File: src/rtl/ltc2308_pkg.sv
`default_nettype none
// ============================================================================
// Module   : ltc2308_pkg
// Function : Shared types, constants and channel decode for the LTC2308 responder
// Revision : 1.0
// ============================================================================
package ltc2308_pkg;

    typedef enum logic [1:0] {
        IDLE    = 2'd0,
        CONVERT = 2'd1,
        READY   = 2'd2,
        SHIFT   = 2'd3
    } state_t;

    localparam int CFG_BITS  = 6;
    localparam int DATA_BITS = 12;
    localparam int NUM_CHAN  = 8;

    localparam logic [CFG_BITS-1:0] CFG_RESET = 6'b100010;

    // Config word layout is {S/D, O/S, S1, S0, UNI, SLP}; channel is {S1, S0, O/S}.
    function automatic logic [2:0] cfg2chan(input logic [CFG_BITS-1:0] cfg);
        return {cfg[3], cfg[2], cfg[4]};
    endfunction

endpackage
`default_nettype wire

File: src/rtl/sync_edge.sv
`default_nettype none
// ============================================================================
// Module   : sync_edge
// Function : 2-FF synchronizer with registered rise/fall pulses and aligned level
// Revision : 1.0
// ============================================================================
module sync_edge (
    input  logic clk,
    input  logic reset_n,
    input  logic sig_i,
    output logic level_o,
    output logic rise_o,
    output logic fall_o
);

    logic meta_q;
    logic sync_q;
    logic dly_q;
    logic rise_q;
    logic fall_q;

    always_ff @(posedge clk) begin
        if (!reset_n) begin
            meta_q <= 1'b0;
            sync_q <= 1'b0;
            dly_q  <= 1'b0;
            rise_q <= 1'b0;
            fall_q <= 1'b0;
        end else begin
            meta_q <= sig_i;
            sync_q <= meta_q;
            dly_q  <= sync_q;
            rise_q <= sync_q & ~dly_q;
            fall_q <= ~sync_q & dly_q;
        end
    end

    // dly_q changes on the same clk as the pulses, so level and edge agree.
    assign level_o = dly_q;
    assign rise_o  = rise_q;
    assign fall_o  = fall_q;

endmodule
`default_nettype wire

File: src/rtl/ltc2308_responder.sv
`default_nettype none
// ============================================================================
// Module   : ltc2308_responder
// Function : Slave-side LTC2308 ADC emulator driving SDO from a parallel sample bus
// Revision : 1.0
// ============================================================================
module ltc2308_responder
    import ltc2308_pkg::*;
#(
    parameter int CONV_CYCLES = 80
) (
    input  logic                          clk,
    input  logic                          reset_n,
    input  logic [DATA_BITS*NUM_CHAN-1:0] chan_data,
    input  logic                          ADC_CONVST,
    input  logic                          ADC_SCK,
    input  logic                          ADC_SDI,
    output logic                          ADC_SDO,
    output logic                          busy,
    output logic [CFG_BITS-1:0]           cfg,
    output logic                          frame_done
);

    localparam logic [9:0] c_conv_load = 10'(CONV_CYCLES - 1);

    logic conv_lvl;
    logic conv_rise;
    logic conv_fall;
    logic sck_lvl;
    logic sck_rise;
    logic sck_fall;
    logic sdi_lvl;
    logic sdi_rise;
    logic sdi_fall;
    logic unused_edges;

    sync_edge u_sync_convst (
        .clk     (clk),
        .reset_n (reset_n),
        .sig_i   (ADC_CONVST),
        .level_o (conv_lvl),
        .rise_o  (conv_rise),
        .fall_o  (conv_fall)
    );

    sync_edge u_sync_sck (
        .clk     (clk),
        .reset_n (reset_n),
        .sig_i   (ADC_SCK),
        .level_o (sck_lvl),
        .rise_o  (sck_rise),
        .fall_o  (sck_fall)
    );

    sync_edge u_sync_sdi (
        .clk     (clk),
        .reset_n (reset_n),
        .sig_i   (ADC_SDI),
        .level_o (sdi_lvl),
        .rise_o  (sdi_rise),
        .fall_o  (sdi_fall)
    );

    assign unused_edges = &{1'b0, conv_fall, sck_lvl, sdi_rise, sdi_fall};

    logic [DATA_BITS-1:0] chan_word [NUM_CHAN];

    for (genvar k = 0; k < NUM_CHAN; k++) begin : g_chan
        assign chan_word[k] = chan_data[DATA_BITS*k +: DATA_BITS];
    end

    state_t               state_q,    state_d;
    logic [9:0]           cnt_q,      cnt_d;
    logic [DATA_BITS-1:0] result_q,   result_d;
    logic [CFG_BITS-1:0]  cfg_q,      cfg_d;
    logic [CFG_BITS-1:0]  cfg_sr_q,   cfg_sr_d;
    logic [2:0]           rise_cnt_q, rise_cnt_d;
    logic [3:0]           fall_cnt_q, fall_cnt_d;
    logic                 sdo_q,      sdo_d;
    logic                 busy_q,     busy_d;
    logic                 done_q,     done_d;

    always_ff @(posedge clk) begin
        if (!reset_n) begin
            state_q    <= IDLE;
            cnt_q      <= '0;
            result_q   <= '0;
            cfg_q      <= CFG_RESET;
            cfg_sr_q   <= '0;
            rise_cnt_q <= '0;
            fall_cnt_q <= '0;
            sdo_q      <= 1'b0;
            busy_q     <= 1'b0;
            done_q     <= 1'b0;
        end else begin
            state_q    <= state_d;
            cnt_q      <= cnt_d;
            result_q   <= result_d;
            cfg_q      <= cfg_d;
            cfg_sr_q   <= cfg_sr_d;
            rise_cnt_q <= rise_cnt_d;
            fall_cnt_q <= fall_cnt_d;
            sdo_q      <= sdo_d;
            busy_q     <= busy_d;
            done_q     <= done_d;
        end
    end

    always_comb begin
        state_d    = state_q;
        cnt_d      = cnt_q;
        result_d   = result_q;
        cfg_d      = cfg_q;
        cfg_sr_d   = cfg_sr_q;
        rise_cnt_d = rise_cnt_q;
        fall_cnt_d = fall_cnt_q;
        sdo_d      = sdo_q;
        busy_d     = busy_q;
        done_d     = 1'b0;

        // A CONVST rise outranks any SCK edge arriving in the same clk.
        if (conv_rise && (state_q != CONVERT)) begin
            result_d   = chan_word[cfg2chan(cfg_q)];
            cnt_d      = c_conv_load;
            busy_d     = 1'b1;
            sdo_d      = 1'b0;
            rise_cnt_d = '0;
            fall_cnt_d = '0;
            state_d    = CONVERT;
        end else begin
            unique case (state_q)
                IDLE: begin
                    sdo_d = 1'b0;
                end
                CONVERT: begin
                    if (cnt_q == '0) begin
                        busy_d  = 1'b0;
                        state_d = READY;
                    end else begin
                        cnt_d = cnt_q - 10'd1;
                    end
                end
                READY: begin
                    if (conv_lvl) begin
                        sdo_d = 1'b0;
                    end else begin
                        sdo_d = result_q[DATA_BITS-1];
                        if (sck_rise) begin
                            cfg_sr_d   = {cfg_sr_q[CFG_BITS-2:0], sdi_lvl};
                            rise_cnt_d = 3'd1;
                            state_d    = SHIFT;
                        end
                    end
                end
                SHIFT: begin
                    if (conv_lvl) begin
                        sdo_d = 1'b0;
                    end else begin
                        if (sck_rise && (rise_cnt_q < 3'(CFG_BITS))) begin
                            cfg_sr_d   = {cfg_sr_q[CFG_BITS-2:0], sdi_lvl};
                            rise_cnt_d = rise_cnt_q + 3'd1;
                            if (rise_cnt_q == 3'(CFG_BITS - 1)) begin
                                cfg_d = {cfg_sr_q[CFG_BITS-2:0], sdi_lvl};
                            end
                        end
                        if (sck_fall) begin
                            if (fall_cnt_q == 4'(DATA_BITS - 1)) begin
                                sdo_d      = 1'b0;
                                done_d     = 1'b1;
                                fall_cnt_d = '0;
                                state_d    = IDLE;
                            end else begin
                                fall_cnt_d = fall_cnt_q + 4'd1;
                                result_d   = {result_q[DATA_BITS-2:0], 1'b0};
                                sdo_d      = result_q[DATA_BITS-2];
                            end
                        end
                    end
                end
                default: begin
                    state_d = IDLE;
                end
            endcase
        end
    end

    assign ADC_SDO    = sdo_q;
    assign busy       = busy_q;
    assign cfg        = cfg_q;
    assign frame_done = done_q;

endmodule
`default_nettype wire

File: config.mk
export PLATFORM = asap7
export DESIGN_NAME = ltc2308_responder
export DESIGN_NICKNAME = d
export VERILOG_FILES = /design/src/rtl/ltc2308_pkg.sv /design/src/rtl/sync_edge.sv /design/src/rtl/ltc2308_responder.sv
export SDC_FILE = /design/constraint.sdc
export NUM_CORES = 1
export LEC_CHECK = 0
export ABC_AREA = 0
export BUFFER_PORTS_ARGS = -buffer_cell BUFx4_ASAP7_75t_R
export CORE_MARGIN = 1
export CORE_UTILIZATION = 50
export CORNER = TC
export CTS_CLUSTER_DIAMETER = 8
export DETAILED_ROUTE_END_ITERATION = 12
export PLACE_DENSITY = 0.77
export SLEW_MARGIN = 30
export SYNTH_ARGS = -nofsm -noshare
export SYNTH_HDL_FRONTEND = slang
export SYNTH_SLANG_ARGS = --single-unit
File: constraint.sdc
# times in ps, capacitances in fF
create_clock -name clk -period 790 [get_ports clk]
set_input_delay 79 -clock clk [delete_from_list [all_inputs] [get_ports clk]]
set_output_delay 79 -clock clk [all_outputs]
set_load 2 [all_outputs]
## Word level (Yosys, flattened, before mapping)

Cells that the tools add are included.

| storage, ports and cells | value |
|---|---|
| input bits | 101 |
| output and inout bits | 9 |
| logic and storage cells | 128 |
| register bits after elaboration | 57 |

| operators by class | value |
|---|---|
| add/subtract/negate cells | 3 |
| mux-type cells | 39 |
| reduce and logical (&&, ||, !) cells | 25 |
| equality and inequality tests | 23 |
| bitwise operators | 12 |
| $lt $le $gt $ge | 2 |

Operator list:

| kind | count |
|---|---|
| 12-bit 2-to-1 mux | 7 |
| 12-bit binary-select mux with 3-bit select | 1 |
| 7-bit 2-to-1 mux | 3 |
| 5-bit 2-to-1 mux | 4 |
| 2-bit != test, second input constant | 8 |
| 7-bit AND reduction | 2 |
| 2-bit 2-to-1 mux | 6 |
| 3-bit 2-to-1 mux | 4 |
| 3-bit != test, second input constant | 4 |
| 10-bit logical NOT | 1 |
| 5-bit one-hot mux with 2 select lines | 1 |
| 5-bit AND reduction | 2 |
| 2-bit nonzero test | 5 |
| 10-bit by 1-bit subtractor with 10-bit output, second input constant | 1 |
| 1-bit 2-to-1 mux | 9 |
| 1-bit inverter | 8 |
| 2-bit AND reduction | 4 |
| 2-bit by 1-bit != test with 1-bit output, second input constant | 3 |
| 3-bit by 2-bit != test with 1-bit output, second input constant | 2 |
| 2-bit one-hot mux with 3 select lines | 1 |
| 3-bit one-hot mux with 2 select lines | 1 |
| 6-bit AND reduction | 1 |
| 3-bit nonzero test | 2 |
| 5-bit OR reduction | 1 |
| other kinds (19) | 23 |

## Longest topological paths before layout

Gate-level depths: netlist of the first run.

| depth | value |
|---|---|
| depth in word-level cells | 6 |
| mapped depth | 8 |

## Cells and area by module

A second synthesis of the first run with hierarchy kept.

| unflattened totals | value |
|---|---|
| cell total of the unflattened synthesis | 458 |
| area, all modules | 54.077 sq um |

Modules (own cells, without submodules):

| module | area each (sq um) | cells each | instances | sequential area each (sq um) |
|---|---|---|---|---|
| ltc2308_responder | 47.166 | 413 | 1 | 13.122 |
| sync_edge | 2.304 | 15 | 3 | 1.458 |

## Worst setup path after synthesis of the first run

No wires, ideal clock.

| path | value |
|---|---|
| path kind | register -> register |
| start | register state_q[0] |
| end | register rise_cnt_q[2] |
| buffers on the path | 2 |
| setup slack | 532.7 ps |
| required time | 769.8 ps |
| arrival | 237.1 ps |
| clock period less this slack | 257.3 ps |
| stages on the path, launching flop included | 8 |
| cells stage by stage | DFFHQNx1 > BUFx6f > NOR3x1 > OR4x1 > BUFx3 > OR3x1 > XOR2x2 > OA211x2 |

| between the ends | value |
|---|---|
| word-level cells in the longest chain between the ends | 3 |
| elaborated cells between the ends (all ways) | 12 |
| those cells by class | 7 x eq/ne; 1 x mux; 4 x reduce/logical |

RTL lines:

| element | line | source |
|---|---|---|
| start: declaration | ltc2308_responder.sv:72 | `state_t state_q, state_d;` |
| start signal: assignment | ltc2308_responder.sv:96 | `state_q <= state_d;` |
| 2-bit equality test / 2-bit by 1-bit != test with 1-bit output (equally long branches) | ltc2308_responder.sv:131, ltc2308_responder.sv:122 |  |
| 2-bit != test (no source line), or another cell as far along | n/a |  |
| 5-bit AND reduction (no source line) / 2-bit OR reduction (equally long branches) | n/a |  |
| end signal: assignment | ltc2308_responder.sv:101 | `rise_cnt_q <= rise_cnt_d;` |
| end: declaration | ltc2308_responder.sv:77 | `logic [2:0] rise_cnt_q, rise_cnt_d;` |

Several ways; a longest one is shown, not always the timed one.
A chain may end at the register's enable or synchronous reset.

## Worst setup path after layout of the first run

| path | value |
|---|---|
| start | register cfg_q[4], in the netlist cfg[4] |
| end | output cfg[4] |

RTL lines:

| element | line | source |
|---|---|---|
| start: declaration | ltc2308_responder.sv:75 | `logic [CFG_BITS-1:0] cfg_q, cfg_d;` |
| start signal: assignment | ltc2308_responder.sv:99 | `cfg_q <= cfg_d;` |
| end: declaration | ltc2308_responder.sv:20 | `output logic [CFG_BITS-1:0] cfg,` |

No word-level cell between the ends.

==> key figures, run 1 <==
Floorplan
  • Num rows: 37
  • Die H: about 12 um
  • Starting Density: 0.5118
  • Die area: between 100 and 150 um2
  • Core box area: a little over 100 um2
  • Die X: 12.16 um
  • Num ports: 110

STA
  • Final Slew Violations: 0
  • Post-Route Setup TNS: 0 ps
  • RSZ-0062 raised after global routing: false
  • Final Hold Viols: 0
  • Final worst-path cycle share: 0.4512
  • Final setup fails: 0
  • Final min period: ~360 ps
  • Slew headroom: 0.6199
  • Clock skew: about 5.6 ps
  • Achievable Freq: about 2800 MHz
  • Tightest Pin Transition: approximately 120 ps

Clocking
  • CTS Buffer Depth: 2
  • Total CTS buffers: 9
  • H-tree depth: 3
  • Skew-Pair Late Insertion Delay: around 64 ps
  • Root Buffer: BUFx2
  • Hold buffer count at cts: 0
  • Post-CTS Resized: 0
  • Clock Sinks: 57
  • CTS tree: done
  • Setup Fix Bufs, Post-CTS: 0
  • Clock transition at path regs: around 33 ps

Final layout
  • NumNets Final: roughly 650
  • Most common cell after layout, fill and taps aside: BUFx4
  • Share of layout cells above drive strength 1: 0.4192
  • Diode count: 0
  • Area growth from synthesis to layout: 25.90%
  • Leading cell types in the layout, fill and taps excluded: BUFx4 (109), INVx1 (77), OA211x2 (62)

Global route
  • Number of global-route vias before repair: between 3k and 4k
  • Largest net degree at the start of global routing: 53
  • GR Overflow Total: 0
  • Total GRT Usage: 0.08997
  • First-pass GRT wire length: between 1500 and 2000 um

Setup path
  • Largest fanout on the critical path: 24
  • R2R Path Start: fall_cnt_q[0]
  • Startpoint Class: flop
  • Worst Setup End Kind: primary output
  • R2R Path End: result_q[0]
  • CP required: roughly 700 ps
  • Worst reg2reg path depth: 5
  • CP endpoint: cfg[4]
  • Crit. Startpoint: cfg[4]
  • Crit path kind: reg -> out
  • Flop-to-flop setup slack: 471 ps
  • CP Data Arrival Time: between 200 and 300 ps

Drt
  • Top Layer Used: M5
  • M2 wire length: around 400 um
  • Avg WL per Cell: between 1.5 and 2 um
  • Number of remaining DRC errors: 0
  • Pre-antenna DRT Iters: 4
  • WL M3: about 470 um
  • DR WL M4: roughly 140 um
  • First DRT Iteration DRCs: 102
  • Routed vias: approximately 4.1k
  • Vias per inst: between 6 and 7
  • Post-route ant nets: 0
  • WL final: 1077 um

Synthesis
  • Synthesized net count: 554
  • Yosys warns: 1
  • Synth Cell Area: about 52 um2
  • Synth Instances: 453
  • Register area share after synthesis: 0.3219
  • Count of unique library cells instantiated by Yosys: 33
  • #FFs+latches synth: 57
  • Mean post-synth cell area: approximately 0.11 um2

Run status
  • Status: complete, no violations

Worst hold path
  • Hold Crit Class: in -> reg
  • Hold Path Cell Cnt: 2

Flow run
  • Maxcap violations: 0

Pwr
  • Worst vdd ir: about 0.0017 V
  • LEAKAGE: about 65 nW
  • Overall power: 0.0001792 W
  • Cell Pwr Density: roughly 2800 nW/um2

Place
  • Global placer's final weighted congestion: around 0.55
  • HPWL after DPL: around 860 um
  • IO Port Bufs: about 110
==> how the worst min path moves through the flow <==
stage                    startpoint                   end
4_1_cts                  ADC_CONVST  u_sync_convst.meta_q
3_5_place_dp      u_sync_sdi.sync_q    u_sync_sdi.level_o
5_1_grt                     ADC_SDI     u_sync_sdi.meta_q
2_1_floorplan  u_sync_convst.meta_q  u_sync_convst.sync_q
6_report                 ADC_CONVST  u_sync_convst.meta_q
3_3_place_gp      u_sync_sdi.sync_q    u_sync_sdi.level_o
==> Yosys cell counts <==
library cell / count / area (um2)
INVx1: 78 / 3.412
OA211x2: 62 / 7.232
NAND2x1: 59 / 5.161
DFFHQNx1: 57 / 16.62
NOR2x1: 37 / 3.237
OR3x1: 24 / 2.100
BUFx2: 20 / 1.458
AND2x2: 18 / 1.575
OAI21x1: 14 / 1.633
AND3x1: 12 / 1.050
AO32x1: 11 / 1.283
OA21x2: 10 / 1.021
AND4x1: 8 / 0.8165
BUFx3: 7 / 0.6124
OR4x1: 6 / 0.6124
AO21x1: 5 / 0.4374
AOI21x1: 4 / 0.4666
BUFx6f: 3 / 0.4374
AND5x1: 2 / 0.2333
OR2x2: 2 / 0.1750
XOR2x2: 2 / 0.3208
AO221x1: 1 / 0.1458
AO33x2: 1 / 0.1458
AOI211x1: 1 / 0.1750
BUFx4f: 1 / 0.1166
INVx2: 1 / 0.05832
NOR3x1: 1 / 0.1604
OA22x2: 1 / 0.1458
OA31x2: 1 / 0.2187
OR4x2: 1 / 0.1166
OR5x1: 1 / 0.1166
XNOR2x1: 1 / 0.1750
XNOR2x2: 1 / 0.1604
==> routing by layer <==
metal,up-vias,track usage
M7,-,0
M6,0,0
M5,0,0.04336
M4,79,0.05697
M3,240,0.1566
M2,2092,0.1909
M1,1715,-
==> area by class of cell <==
class / instances / area (um2)
fillers: 517 / 35.88
flip-flops and latches: 57 / 16.64
multi-input cells: 286 / 28.91
inverters: 79 / 3.485
repair buffers: 113 / 12.17
well taps: 74 / 2.158
clock inverters: 5 / 0.4228
clock buffers: 11 / 1.210
==> registers in the layout, summed over array words and instances (netlist names), 2 cells and up <==
signal / cells
cfg_sr_q: 5
result_q: 12
rise_cnt_q: 3
cfg: 6
state_q: 2
cnt_q: 10
fall_cnt_q: 4
==> cells by family (layout without fill, tap and decap cells) <==
kind of cell,Yosys count,in the layout,share of synthesized area
and+or+nand+nor,171,171,0.2974
AOI/OAI and AO/OA,111,111,0.2499
buffers and inverters,110,208,0.1180
DFF,57,57,0.3219
xor gates and xnor gates,4,4,0.01271
==> worst max-delay path, cell delays in order (launching register included) <==
cell and delay (ps):
DFFHQNx2 93, INVx2 26, BUFx12f 27, BUFx12f 26, BUFx4 31
==> where the power goes <==
group          internal [W]  switching (W)
sequential        0.0000869     0.00000159
combinational     0.0000173     0.00000943
clock             0.0000293      0.0000347
total              0.000133      0.0000457
==> stage by stage <==
step	worst slack (ps)	util	hold slack, ps	instances	instance area (um2)
after floorplan	532.7	-	48.86	453	51.63
after global placement	360.2	0.6177	49.04	605	62.31
after detailed placement	354.7	0.6177	50.25	605	62.31
after CTS	280.9	0.6339	33.37	621	63.95
after global routing	425.1	0.6443	28.97	625	65.00
final	433.5	0.6443	35.42	625	65.00
No activity file was read; power rests on OpenSTA's default activity.
==> run 2, diff against run 1 <==
Settings changed: ABC_AREA 0 to 1, PLACE_DENSITY 0.77 to 0.79.
Clock period 790 ps to 290 ps, I/O delays scaled along.
==> run 2 against run 1 <==
  * Combinational power grew to 3.1 times the previous value
  * Clock-buffer cell count is 4 higher
  * Largest cell class unchanged
  * Hold slack worse by 30 ps
  * Clock power grew to 3.2 times the previous value
  * Final area is 11% higher
  * Largest power group unchanged
  * Clock skew is 1.9 ps lower
==> key figures, run 2 <==
Synthesis
  • Most frequent cell after synthesis: OA21x2
  • Mean post-synth cell area: 0.1196 um2 (+4.9%)
  • Post-synth ARST share: 0 (unchanged)
  • Area leader, netlist: DFFHQNx1
  • Area contributors post-synth: DFFHQNx1 (29%), OA21x2 (14%), OAI21x1 (9.7%)
  • Synth Flop Type: DFFHQNx1
  • Synth top area share: 0.2866 (-0.03529)
  • Synth Instances: 485 (+7.1%)
  • Synth Cell Area: 57.99 um2 (+12%)
  • Register area share after synthesis: 0.2866 (-0.03529)
  • Yosys warns: 1 (unchanged)
  • Count of unique library cells instantiated by Yosys: 31 (-6.1%)
  • Commonest cells post-synth: OA21x2 (82), DFFHQNx1 (57), INVx1 (53)
  • Synthesized net count: 586 (+5.8%)
  • #FFs+latches synth: 57 (unchanged)

Final layout
  • Final Non-Filler Cells: 676 (+8.2%)
  • Share of layout cells above drive strength 1: 0.4532 (+0.03394)
  • Max FFs per register: 12 (unchanged)
  • Filler instances: 592 (+15%)
  • Area growth from synthesis to layout: 24.84%
  • FF+latch area: 16.64 um2 (unchanged)
  • NumNets Final: 695 (+7.4%)
  • Multi-input gate area: 36.03 um2 (+25%)
  • Most common cell after layout, fill and taps aside: BUFx4
  • Diode count: 0 (unchanged)
  • Leading cell types in the layout, fill and taps excluded: BUFx4 (118), OA21x2 (82), DFFHQNx1 (56)
  • Largest register by flop count: result_q

Setup path
  • CP Data Arrival Time: 322 ps (+44 ps)
  • Most frequent CP cell: NOR2x2
  • Startpoint Class: flop
  • CP delay by family, top: simple AND/OR/NAND/NOR gates
  • CP max stage cell: DFFHQNx1
  • Crit-path cells: NOR2x2, NOR2x2, NOR2x2, INVx4, AOI21x1, OAI21x1, OAI21x1
  • Crit path kind: reg -> reg
  • Worst Setup End Kind: flop
  • Worst path bufs/invs: 1 (-3)
  • Critical Path Max Stage Delay: 82 ps (-11 ps)
  • CP required: 335 ps (-376 ps)
  • Largest fanout on the critical path: 20 (-17%)

STA
  • Slew headroom: 0.6168 (-0.003125)
  • Final min period: ~280 ps
  • Achievable Freq: approximately 3600 MHz
  • Tightest Pin Transition: 122.6 ps (+1.000 ps)
  • Clock skew: 3.696 ps (-1.947 ps)
  • Final worst-path cycle share: 0.9537
  • Final Hold Viols: 0 (unchanged)
  • RSZ-0062 raised after global routing: false
  • Post-Route Setup TNS: 0 ps (unchanged)
  • Final setup fails: 0 (unchanged)
  • Final Slew Violations: 0 (unchanged)

Global route
  • First-pass GRT wire length: 1972 um (+13%)
  • Total GRT Usage: 0.09111 (+0.001141)
  • M2 Use GR: 0.1829 (-0.007925)
  • GR Overflow Total: 0 (unchanged)
  • M3 track demand over resource: 0.1798 (+0.02314)
  • Largest net degree at the start of global routing: 41 (-23%)
  • M4 Use GR: 0.03473 (-0.02224)
  • Number of global-route vias before repair: 4375 (+9.8%)
  • Gr busiest metal: M2

Floorplan
  • Die X: 12.77 um (+5.0%)
  • Core box area: 112.6 um2 (+12%)
  • Starting Density: 0.5150 (+0.003242)
  • Num rows: 39 (+5.4%)
  • Die H: 12.77 um (+5.0%)
  • Die area: 163.0 um2 (+10%)
  • Num ports: 110 (unchanged)

Clocking
  • Post-CTS Resized: 0 (unchanged)
  • Total CTS buffers: 9 (unchanged)
  • CTS Buffer Depth: 2 (unchanged)
  • Clock transition at path regs: 19 ps (-14 ps)
  • Setup Fix Bufs, Post-CTS: 0 (unchanged)
  • Clock Sinks: 57 (unchanged)
  • Skew-Pair Late Insertion Delay: 60 ps (-5 ps)
  • H-tree depth: 3 (unchanged)
  • Hold buffer count at cts: 3 (+3)
  • CTS tree: done
  • Root Buffer: BUFx4

Worst hold path
  • Hold Crit Class: in -> reg

Drt
  • Post-route ant nets: 0 (unchanged)
  • WL final: 1153 um (+7.1%)
  • Pre-antenna DRT Iters: 4 (unchanged)
  • Vias per inst: 6.475 (-1.9%)
  • Avg WL per Cell: 1.706 um (-1.0%)
  • Routed vias: 4377 (+6.1%)
  • First DRT Iteration DRCs: 91 (-11%)
  • Number of remaining DRC errors: 0 (unchanged)

Place
  • HPWL after DPL: 963.1 um (+12%)
  • IO Port Bufs: 109 (unchanged)
  • Global placer's final weighted congestion: 0.5490 (+0.35%)
  • Post-Place Cells: 658 (+8.8%)

Pwr
  • LEAKAGE: 73.83 nW (+13%)
  • Worst vdd ir: 0.004235 V (+140%)
  • Cell Pwr Density: 7270 nW/um2 (+160%)
  • Overall power: 0.0005263 W (+190%)

Run status
  • Status: complete, no violations

Flow run
  • Maxcap violations: 0 (unchanged)
run 2: cell type report:
cell class / count / area share
repair buffers: 126 / 0.1752
flip-flops and latches: 57 / 0.2298
multi-input cells: 340 / 0.4977
clock buffers: 15 / 0.02659
well taps: 78 / 0.03142
inverters: 60 / 0.03927
run 2: per-stage QoR:
stage               worst slack [ps]  hold slack (ps)  instance area, um2    util
finish                         13.42            5.332               72.39  0.6430
global route                  0.2379            4.692               72.39  0.6430
CTS                            13.71            4.477               72.39  0.6430
detailed placement             14.56            49.35               70.25  0.6239
global placement               17.61            49.10               70.25  0.6239
floorplan                      31.70            35.05               57.98       -
run 2: power by group:
part	leakage (nW)	internal [W]	switching, W
combinational	58.7	0.0000514	0.0000327
clock	2.51	0.000123	0.0000801
sequential	12.6	0.000237	0.00000266
total	73.8	0.000411	0.000115
run 2: cell families after synthesis:
group	share of synthesized area
buffers and inverters	0.09203
AND/OR/NAND/NOR	0.2504
AO/OA/AOI/OAI	0.3626
flip-flops	0.2866
XOR/XNOR	0.008298
run 2: worst paths after layout:
kind | start | end | slack (ps) | cells past startpoint
setup / recovery | state_q[0] | result_q[1] | 13 | 7
hold / removal | reset_n | cfg[5] | 5 | 2
hold reg to reg | u_sync_sck.meta_q | u_sync_sck.sync_q | 48 | 1
setup reg to reg | state_q[0] | result_q[1] | 13 | 7
run 2: layer usage:
layer,wire (um),vias to the layer above
M1,-,1831
M5,93,0
M3,562,232
M7,0,-
M4,97,77
M2,399,2237
M6,0,0
==> run 3, diff against run 2 <==
Settings changed: ABC_AREA 1 to 0, CORE_UTILIZATION 50 to 49.
==> run 3 against run 2 <==
  * Setup slack worse by 6.8 ps
  * Global-route usage is 0.063 points lower
  * Clock power is 4% higher
  * Non-clock buffer count is 7 higher
  * Routed wire length is 5.1% lower
  * Sequential cell count stayed put
  * Critical path depth is 4 lower
  * Final area is 8.1% lower
  * Register-to-register slack better by 12 ps
  * First-iteration DRC count stayed put
  * Largest cell class unchanged
  * Highest routed layer unchanged
==> key figures, run 3 (synthesis gave the netlist of run 1 again) <==
STA
  • Post-Route Setup TNS: 0 ps (unchanged)
  • Clock skew: 6.601 ps (+2.905 ps)
  • Slew headroom: 0.7572 (+0.1404)
  • RSZ-0062 raised after global routing: false
  • Final worst-path cycle share: 0.9773 (+0.02358)
  • Tightest Pin Transition: 77.69 ps (-44.93 ps)
  • Final setup fails: 0 (unchanged)
  • Final Hold Viols: 0 (unchanged)
  • Achievable Freq: 3528 MHz (-2.4%)
  • Final min period: 283.4 ps (+6.838 ps)
  • PnR worst setup slack: 6.586 ps (-6.838 ps)
  • Final Slew Violations: 0 (unchanged)
  • WHS: 12.39 ps (+7.053 ps)

Final layout
  • FF+latch area: 16.64 um2 (unchanged)
  • Max FFs per register: 12 (unchanged)
  • Diode count: 0 (unchanged)
  • Share of layout cells above drive strength 1: 0.4396 (-0.01360)
  • Final Non-Filler Cells: 645 (-4.6%)
  • Final instance area: 66.51 um2 (-8.1%)
  • Leading cell types in the layout, fill and taps excluded: BUFx4 (109), INVx1 (77), OA211x2 (62)
  • Largest register by flop count: result_q
  • Area growth from synthesis to layout: 28.83%
  • Multi-input gate area: 28.91 um2 (-20%)
  • Most common cell after layout, fill and taps aside: BUFx4
  • NumNets Final: 667 (-4.0%)
  • Filler instances: 549 (-7.3%)

Place
  • Pre-CTS setup slack: 31.28 ps (+16.73 ps)
  • Global placer's final weighted congestion: 0.5625 (+2.5%)
  • Placed cell areas: 63.98 um2 (-8.9%)
  • IO Port Bufs: 109 (unchanged)
  • HPWL after DPL: 901.5 um (-6.4%)
  • Post-Place Cells: 622 (-5.5%)

Pwr
  • Internal Power: 0.0003959 W (-3.6%)
  • Sw Pwr: 0.0001337 W (+16%)
  • Cell Pwr Density: 7963 nW/um2 (+9.5%)
  • Sw frac: 0.2524 (+0.03307)
  • Worst vdd ir: 0.007612 V (+80%)
  • Flop pwr share: 0.453 (-0.002)
  • LEAKAGE: 66.94 nW (-9.3%)
  • Clock power frac: 0.400 (+0.015)
  • Logic gate share of total power: 0.146 (-0.014)

Global route
  • Largest net degree at the start of global routing: 42 (+2.4%)
  • Total GRT Usage: 0.09048 (-0.0006266)
  • M4 Use GR: 0.04892 (+0.01419)
  • M2 Use GR: 0.1838 (+0.0008786)
  • Gr busiest metal: M2
  • GR Overflow Total: 0 (unchanged)
  • Number of global-route vias before repair: 4116 (-5.9%)
  • M3 track demand over resource: 0.1684 (-0.01143)
  • First-pass GRT wire length: 1778 um (-9.8%)

Drt
  • M2 wire length: 399 um (unchanged)
  • Routed vias: 4198 (-4.1%)
  • First DRT Iteration DRCs: 91 (unchanged)
  • WL M3: 493 um (-12%)
  • Pre-antenna DRT Iters: 4 (unchanged)
  • WL final: 1094 um (-5.1%)
  • Vias per inst: 6.509 (+0.52%)
  • Avg WL per Cell: 1.696 um (-0.56%)
  • Number of remaining DRC errors: 0 (unchanged)
  • Post-route ant nets: 0 (unchanged)
  • DR WL M4: 115 um (+19%)

Flow run
  • Maxcap violations: 0 (unchanged)

Setup path
  • Largest fanout on the critical path: 41 (+110%)
  • Crit path kind: reg -> out
  • Crit. Startpoint: cfg[4]
  • CP max stage cell: DFFHQNx2
  • CP required: 261 ps (-74 ps)
  • R2R Path Start: state_q[0]
  • CP Data Arrival Time: 254 ps (-68 ps)
  • Critical Path Max Stage Delay: 68 ps (-14 ps)
  • CP delay by family, top: buffers and inverters
  • Crit-path cells: INVx2, BUFx6f, BUFx4
  • Worst Setup End Kind: primary output
  • Startpoint Class: flop
  • Worst path bufs/invs: 3 (+2)

Floorplan
  • Die H: 12.26 um (-3.9%)
  • Die area: 150.4 um2 (-7.7%)
  • Core box area: 102.0 um2 (-9.4%)
  • Num ports: 110 (unchanged)
  • Num rows: 37 (-5.1%)
  • Die X: 12.26 um (-3.9%)
  • Starting Density: 0.5064 (-0.008659)

Clocking
  • Skew-Pair Late Insertion Delay: 64 ps (+5 ps)
  • Clock Sinks: 57 (unchanged)
  • CTS tree: done
  • H-tree depth: 3 (unchanged)
  • Total CTS buffers: 9 (unchanged)
  • Root Buffer: BUFx2
  • Clock transition at path regs: 37 ps (+18 ps)
  • CTS Buffer Depth: 2 (unchanged)

Worst hold path
  • Hold_sp: reset_n
  • Hold Crit Class: in -> reg

Run status
  • Status: complete, no violations
-- run 3: cell count changes in the layout (fill, tap and decap cells not counted), sizes merged, moves of 13 or more --
cell / change
OR3: +13
OAI21: -34
OA211: +62
OA21: -72
INV: +24
AOI21: -39
NAND2: +15
-- run 3: power groups by stage --
stage	logic [W]	clock network, W	registers [W]
finish	0.0000776	0.000212	0.000240
global route	0.0000810	0.000220	0.000240
CTS	0.0000777	0.000213	0.000240
detailed placement	0.0000760	0	0.000251
global placement	0.0000754	0	0.000250
floorplan	0.0000342	0	0.000250
-- run 3: area by class of cell --
class | instances | share of cell area
Clock buffer | 11 | 0.02302
Clock inverter | 5 | 0.007453
Inverter | 79 | 0.05239
Multi-Input combinational cell | 286 | 0.4347
Sequential cell | 57 | 0.2501
Tap cell | 74 | 0.03244
Timing Repair Buffer | 133 | 0.1999
-- run 3: routing by layer --
layer | share of wire | vias up
M1 | - | 1755
M2 | 0.36 | 2147
M3 | 0.45 | 217
M4 | 0.11 | 79
M5 | 0.079 | 0
M6 | 0 | 0
M7 | 0 | -
-- run 3: worst register-to-register path, stage by stage (launching register included) --
cell,delay [ps]
DFFHQNx1,65
BUFx3,26
NOR3x1,12
OR4x1,52
OR3x1,37
XOR2x2,34
OA211x2,26
-- run 3: timing repair --
item | in CTS | in global routing
endpoints found under the hold margin | 5 | 0
setup buffers | 0 | 0
hold buffers | 7 | 0
resized for setup | 0 | 0
-- run 3: final timing paths --
kind	endpoint	cells past startpoint	slack [ps]
max	cfg[4]	3	7
min reg2reg	u_sync_sck.sync_q	1	48
min	cfg[5]	3	12
max reg2reg	rise_cnt_q[2]	6	26
-- run 3: stage by stage --
step | util | power [W]
2_1_floorplan | - | 0.0002840
3_3_place_gp | 0.6275 | 0.0003258
3_5_place_dp | 0.6275 | 0.0003265
4_1_cts | 0.6524 | 0.0005310
5_1_grt | 0.6524 | 0.0005411
6_report | 0.6524 | 0.0005296
